### config.mk
export PLATFORM = ihp-sg13g2
export DESIGN_NAME = store_unit
export DESIGN_NICKNAME = d
export VERILOG_FILES = /design/src/rtl/cpu_pkg.sv /design/src/rtl/store_fifo.sv /design/src/rtl/store_unit.sv
export SDC_FILE = /design/constraint.sdc
export NUM_CORES = 1
export LEC_CHECK = 0
export BUFFER_PORTS_ARGS = -buffer_cell sg13g2_buf_2
export CAP_MARGIN = 20
export CORE_MARGIN = 20
export CORE_UTILIZATION = 59
export CTS_BUF_LIST = sg13g2_buf_4
export DETAILED_ROUTE_END_ITERATION = 8
export PLACE_DENSITY_LB_ADDON = 0.15
export SLEW_MARGIN = 5
export SYNTH_ARGS = -nofsm -noshare
export SYNTH_HDL_FRONTEND = slang
export SYNTH_SLANG_ARGS = --single-unit
### constraint.sdc
create_clock -name clk -period 1.9 [get_ports clk]
set_input_delay 0.19 -clock clk [delete_from_list [all_inputs] [get_ports clk]]
set_output_delay 0.19 -clock clk [all_outputs]
set_load 0.05 [all_outputs]
### src/rtl/cpu_pkg.sv
// Shared CPU constants and types for the data-memory store path.
package cpu_pkg;

  localparam int unsigned DATA_W = 16;
  localparam int unsigned ADDR_W = 16;

  // Drain FSM states for the store unit.
  typedef enum logic {
    ST_IDLE = 1'b0,
    ST_REQ  = 1'b1
  } st_state_e;

endpackage

### src/rtl/store_fifo.sv
// Store buffer: DEPTH entries of {address, data}, FIFO ordered.
// Pointers carry one extra MSB so full and empty are distinguishable.
module store_fifo
  import cpu_pkg::*;
#(
  parameter int unsigned DW    = DATA_W,
  parameter int unsigned AW    = ADDR_W,
  parameter int unsigned DEPTH = 4,
  localparam int unsigned PW   = $clog2(DEPTH)
) (
  input  logic          clk,
  input  logic          reset,
  input  logic          push,
  input  logic [AW-1:0] push_addr,
  input  logic [DW-1:0] push_data,
  input  logic          pop,
  output logic [AW-1:0] head_addr,
  output logic [DW-1:0] head_data,
  output logic          full,
  output logic [PW:0]   count
);

  localparam logic [PW:0] FullCnt = DEPTH[PW:0];

  logic [PW:0]   wptr_q, rptr_q;
  logic [AW-1:0] addr_mem_q [DEPTH];
  logic [DW-1:0] data_mem_q [DEPTH];
  logic          do_push, do_pop;

  assign count     = wptr_q - rptr_q;
  assign full      = (count == FullCnt);
  // Guard against overflow/underflow even if the caller misbehaves.
  assign do_push   = push && !full;
  assign do_pop    = pop && (count != '0);
  assign head_addr = addr_mem_q[rptr_q[PW-1:0]];
  assign head_data = data_mem_q[rptr_q[PW-1:0]];

  // Entry storage; contents are don't-care until written, so no reset.
  always_ff @(posedge clk) begin
    if (do_push) begin
      addr_mem_q[wptr_q[PW-1:0]] <= push_addr;
      data_mem_q[wptr_q[PW-1:0]] <= push_data;
    end
  end

  // Read/write pointers, wrapping modulo DEPTH with the extra wrap bit.
  always_ff @(posedge clk or posedge reset) begin
    if (reset) begin
      wptr_q <= '0;
      rptr_q <= '0;
    end else begin
      if (do_push) wptr_q <= wptr_q + (PW+1)'(1);
      if (do_pop)  rptr_q <= rptr_q + (PW+1)'(1);
    end
  end

endmodule

### src/rtl/store_unit.sv
// Store unit: buffers core stores and drains them to data memory over a
// req/ack write port, one word per transaction, strictly in order.
// Optional feature: define STORE_TIMEOUT_EN to drop a head entry that sees
// no ack within TIMEOUT request cycles (flagged by a one-cycle st_err).
module store_unit
  import cpu_pkg::*;
#(
  parameter int unsigned DW      = DATA_W,
  parameter int unsigned AW      = ADDR_W,
  parameter int unsigned DEPTH   = 4,
  parameter int unsigned TIMEOUT = 15,
  localparam int unsigned CW     = $clog2(DEPTH) + 1
) (
  input  logic          clk,
  input  logic          reset,
  input  logic          st_valid,
  input  logic [AW-1:0] st_addr,
  input  logic [DW-1:0] st_data,
  output logic          st_ready,
  output logic          mem_wr_req,
  output logic [AW-1:0] mem_addr,
  output logic [DW-1:0] mem_wdata,
  input  logic          mem_ack,
  output logic          busy,
  output logic [CW-1:0] count,
  output logic          st_err
);

  st_state_e     state_q, state_d;
  logic [AW-1:0] addr_q, addr_d;
  logic [DW-1:0] data_q, data_d;
  logic          err_q, err_d;
  logic          pop, full, expire;
  logic [AW-1:0] head_addr;
  logic [DW-1:0] head_data;

  store_fifo #(
    .DW    (DW),
    .AW    (AW),
    .DEPTH (DEPTH)
  ) u_fifo (
    .clk       (clk),
    .reset     (reset),
    .push      (st_valid),
    .push_addr (st_addr),
    .push_data (st_data),
    .pop       (pop),
    .head_addr (head_addr),
    .head_data (head_data),
    .full      (full),
    .count     (count)
  );

`ifdef STORE_TIMEOUT_EN
  localparam int unsigned TW = (TIMEOUT > 1) ? $clog2(TIMEOUT) : 1;
  logic [TW-1:0] tmo_q;

  assign expire = (tmo_q == TW'(TIMEOUT - 1));

  // Cycles spent in REQ; the mandatory IDLE cycle clears it before each request.
  always_ff @(posedge clk or posedge reset) begin
    if (reset) tmo_q <= '0;
    else       tmo_q <= (state_q == ST_REQ) ? tmo_q + TW'(1) : '0;
  end
`else
  logic unused_timeout;
  assign unused_timeout = ^TIMEOUT;
  assign expire         = 1'b0;
`endif

  // st_ready looks only at the registered count, never at a same-cycle pop.
  assign st_ready   = !full;
  assign mem_wr_req = (state_q == ST_REQ);
  assign mem_addr   = addr_q;
  assign mem_wdata  = data_q;
  assign busy       = (count != '0) || (state_q == ST_REQ);
  assign st_err     = err_q;

  // Drain FSM: latch head in IDLE, hold it in REQ until ack (or timeout).
  always_comb begin
    state_d = state_q;
    addr_d  = addr_q;
    data_d  = data_q;
    pop     = 1'b0;
    err_d   = 1'b0;
    unique case (state_q)
      ST_IDLE: begin
        if (count != '0) begin
          addr_d  = head_addr;
          data_d  = head_data;
          state_d = ST_REQ;
        end
      end
      ST_REQ: begin
        // Ack wins over a timeout expiring in the same cycle.
        if (mem_ack) begin
          pop     = 1'b1;
          state_d = ST_IDLE;
        end else if (expire) begin
          pop     = 1'b1;
          err_d   = 1'b1;
          state_d = ST_IDLE;
        end
      end
    endcase
  end

  // State and registered memory-side outputs.
  always_ff @(posedge clk or posedge reset) begin
    if (reset) begin
      state_q <= ST_IDLE;
      addr_q  <= '0;
      data_q  <= '0;
      err_q   <= 1'b0;
    end else begin
      state_q <= state_d;
      addr_q  <= addr_d;
      data_q  <= data_d;
      err_q   <= err_d;
    end
  end

endmodule

==> metrics <==
Synth area leader=dfrbpq_1; Hold Vio Cnt, Final=0; r2r startpoint=u_fifo.wptr_q[1]; fin area=15900 um^2; largest net degree at the start of global routing=17; ANT cells=0; initial antenna violation count=0; Worst EP arrival=about 1500 ps; via count=about 4100; Yosys top cell area share=0.625; fin util=0.746; RR Endpoint=u_fifo.data_mem_q[3][7]; worst reg2reg setup slack=roughly 270 ps; leading post-synthesis cells by cell area=dfrbpq_1 (62%), mux2_1 (22%), mux4_1 (9.3%); Tcrit/Tclk final=0.905; CTS Buf Count=49; Post-route DRC=0; postcts setup bufs=0; Critical Path End Type=output pin; clk root buf=buf_4; Starting Density=0.613; post-synth cell types=21; number of I/O port buffers=73; Crit path required time=about 1700 ps; violated checks=fanout limit; Worst path slowest cell=buf_1; Placer Congestion=0.495; Clk Latency, worst-skew pair=about 390 ps; crit-path cells=buf_1 > inv_1 > nor2_1 > o21ai_1 > xnor2_1 > buf_2; gr usage total=0.0786; setup slack at placement=between 300 and 400 ps; Placeable Area=roughly 21000 um^2; CP max stage delay=~240 ps; Final HPWL DP=roughly 15 mm; status=finished, violations left; Fin Setup TNS=0 ps; Ports=75; Leakage Power=459 nW; Vias/cell=~5.6; fin nets=about 760; Final setup viols=0; CTS tree=done; global-route wire length before repair=~32 mm; Sinks on Clock Net=about 170; final setup margin=approximately 180 ps; CP startpoint kind=flip-flop; clk buf depth=3; DRT antenna net count=0; Die Ht=~190 um; critical path capture point=count[2]; num rows=38; Metal2 usage=0.195; routed wire length=about 21 mm; Mapped Cells=approximately 430; Slew headroom=0.848; critical path class=reg2out; max-fanout violation count=1; RSZ-0062 raised after global routing=no; number of global-route vias before repair=4621; Avg Cell Area, Syn=30.7 um^2; Final Hold Slack=85.1 ps; grt Metal3 use=0.126; Tap Count=0; Crit Path Max Fanout=7; Routed wire per std cell=28.5 um; Max-cap violations=0; grt ovf=0; GR Util Metal4=0.000995; Worst-path clk slew=roughly 40 ps; layer with the highest usage=Metal2; Pre-antenna DRT Iters=4; Yosys warning count=1; share of layout cells above drive strength 1=0.186; register bit total from synthesis=about 170; crit path time final=1720 ps; final setup skew=between 15 and 20 ps; Synth Cell Area=~13000 um^2; Slew Viols, Final=0; Syn-to-layout area delta=21.7%; post-synthesis sequential area ratio=0.625; Worst-Margin Slew=about 380 ps; R2R depth=6; worst vdd ir=between 0.01 and 0.015 V; Worst Setup SP=u_fifo.rptr_q[0]; die extent in x=189 um; Placed Area=around 15000 um^2; worst hold path class=in2reg; fmax=about 580 MHz; Die ar.=between 30000 and 40000 um^2; number of H-tree levels=5; 1st-iter DRT viols=roughly 180; Cell Pwr Density=between 900 and 1000 nW/um^2
-- critical path, delay by kind of cell, from the launching register on --
family,cells,cell delay [ps]
flops,1,230
simple gates,1,140
buf+inv,3,550
compound gates,1,110
xor+xnor,1,110
-- cell families (layout without fill, tap and decap cells) --
logic type      Yosys count  after routing  share of synthesized area
mux                     192            192                      0.315
flops                   167            167                      0.625
buf+inv                  32            211                     0.0292
simple gates             21             21                     0.0165
xor+xnor                 12             12                     0.0133
other cells               2            129                    0.00111
compound gates            1              1                   0.000693
-- final cells by class --
class | instances | area, um^2
Sequential cell | 167 | 8180
Inverter | 5 | 27.2
Fill cell | 815 | 5430
Timing Repair Buffer | 150 | 1530
Clock buffer | 49 | 711
Tie cell | 129 | 936
Multi-Input combinational cell | 226 | 4520
Clock inverter | 7 | 38.1
-- worst min path at each step --
stage / slack [ps] / cells after the start / end / from
2_1_floorplan: 280 / 1 / u_fifo.wptr_q[2] / u_fifo.wptr_q[2]
3_3_place_gp: 300 / 1 / u_fifo.wptr_q[2] / u_fifo.wptr_q[2]
3_5_place_dp: 310 / 1 / u_fifo.rptr_q[2] / u_fifo.rptr_q[2]
4_1_cts: 0.5 / 2 / u_fifo.data_mem_q[2][9] / st_data[9]
5_1_grt: 40 / 4 / u_fifo.rptr_q[2] / mem_ack
6_report: 90 / 4 / u_fifo.rptr_q[1] / mem_ack
-- sequential cells by signal, indices dropped and copies added, names as in the netlist --
signal / flops
mem_addr: 16
u_fifo.addr_mem_q: 64
u_fifo.data_mem_q: 64
u_fifo.rptr_q: 3
mem_wr_req: 1
mem_wdata: 16
u_fifo.wptr_q: 3
-- power breakdown --
group	total (W)	internal [W]	switching, W
clock network	0.00181	0.000953	0.000855
logic	0.00490	0.00271	0.00219
registers	0.00792	0.00727	0.000646
total	0.0146	0.0109	0.00369
-- stage by stage --
stage	cells	power (W)
6_report	733	0.0146
5_1_grt	733	0.0153
4_1_cts	710	0.0147
3_5_place_dp	645	0.0129
3_3_place_gp	645	0.0127
2_1_floorplan	554	0.0118
-- placed cells by master (no fill, tap or decap), types with 2 or more instances in the layout --
| cell type | n |
|---|---|
| buf_1 | 36 |
| buf_2 | 82 |
| buf_4 | 49 |
| dfrbpq_1 | 167 |
| dlygate4sd3_1 | 32 |
| inv_1 | 12 |
| mux2_1 | 160 |
| mux4_1 | 32 |
| nand2_1 | 4 |
| nand2b_1 | 2 |
| nor2_1 | 5 |
| nor3_1 | 3 |
| nor3_2 | 4 |
| tiehi | 128 |
| xnor2_1 | 4 |
| xor2_1 | 8 |
-- routing by layer --
layer	wire, um	vias to the layer above	share of wire
Metal5	0	-	0
Metal4	451	0	0.022
Metal3	8990	42	0.43
Metal2	11500	1887	0.55
Metal1	-	2203	-
-- cell usage after synthesis --
master    number
nor3_2         4
nand2b_1       2
dfrbpq_1     167
mux2_1       160
inv_1          5
tielo          1
buf_1          7
o21ai_1        1
tiehi          1
and2_1         1
xnor2_1        4
nor2_1         5
xor2_1         8
nand2_1        4
nor3_1         3
buf_2         13
nor2b_1        1
buf_16         1
buf_8          6
mux4_1        32
nor4_2         1
-- timing repair --
item,CTS,global route
hold endpoints to repair,14,87
hold buffers,9,23
resized for setup,0,0
No activity file was read; power rests on OpenSTA's default activity.
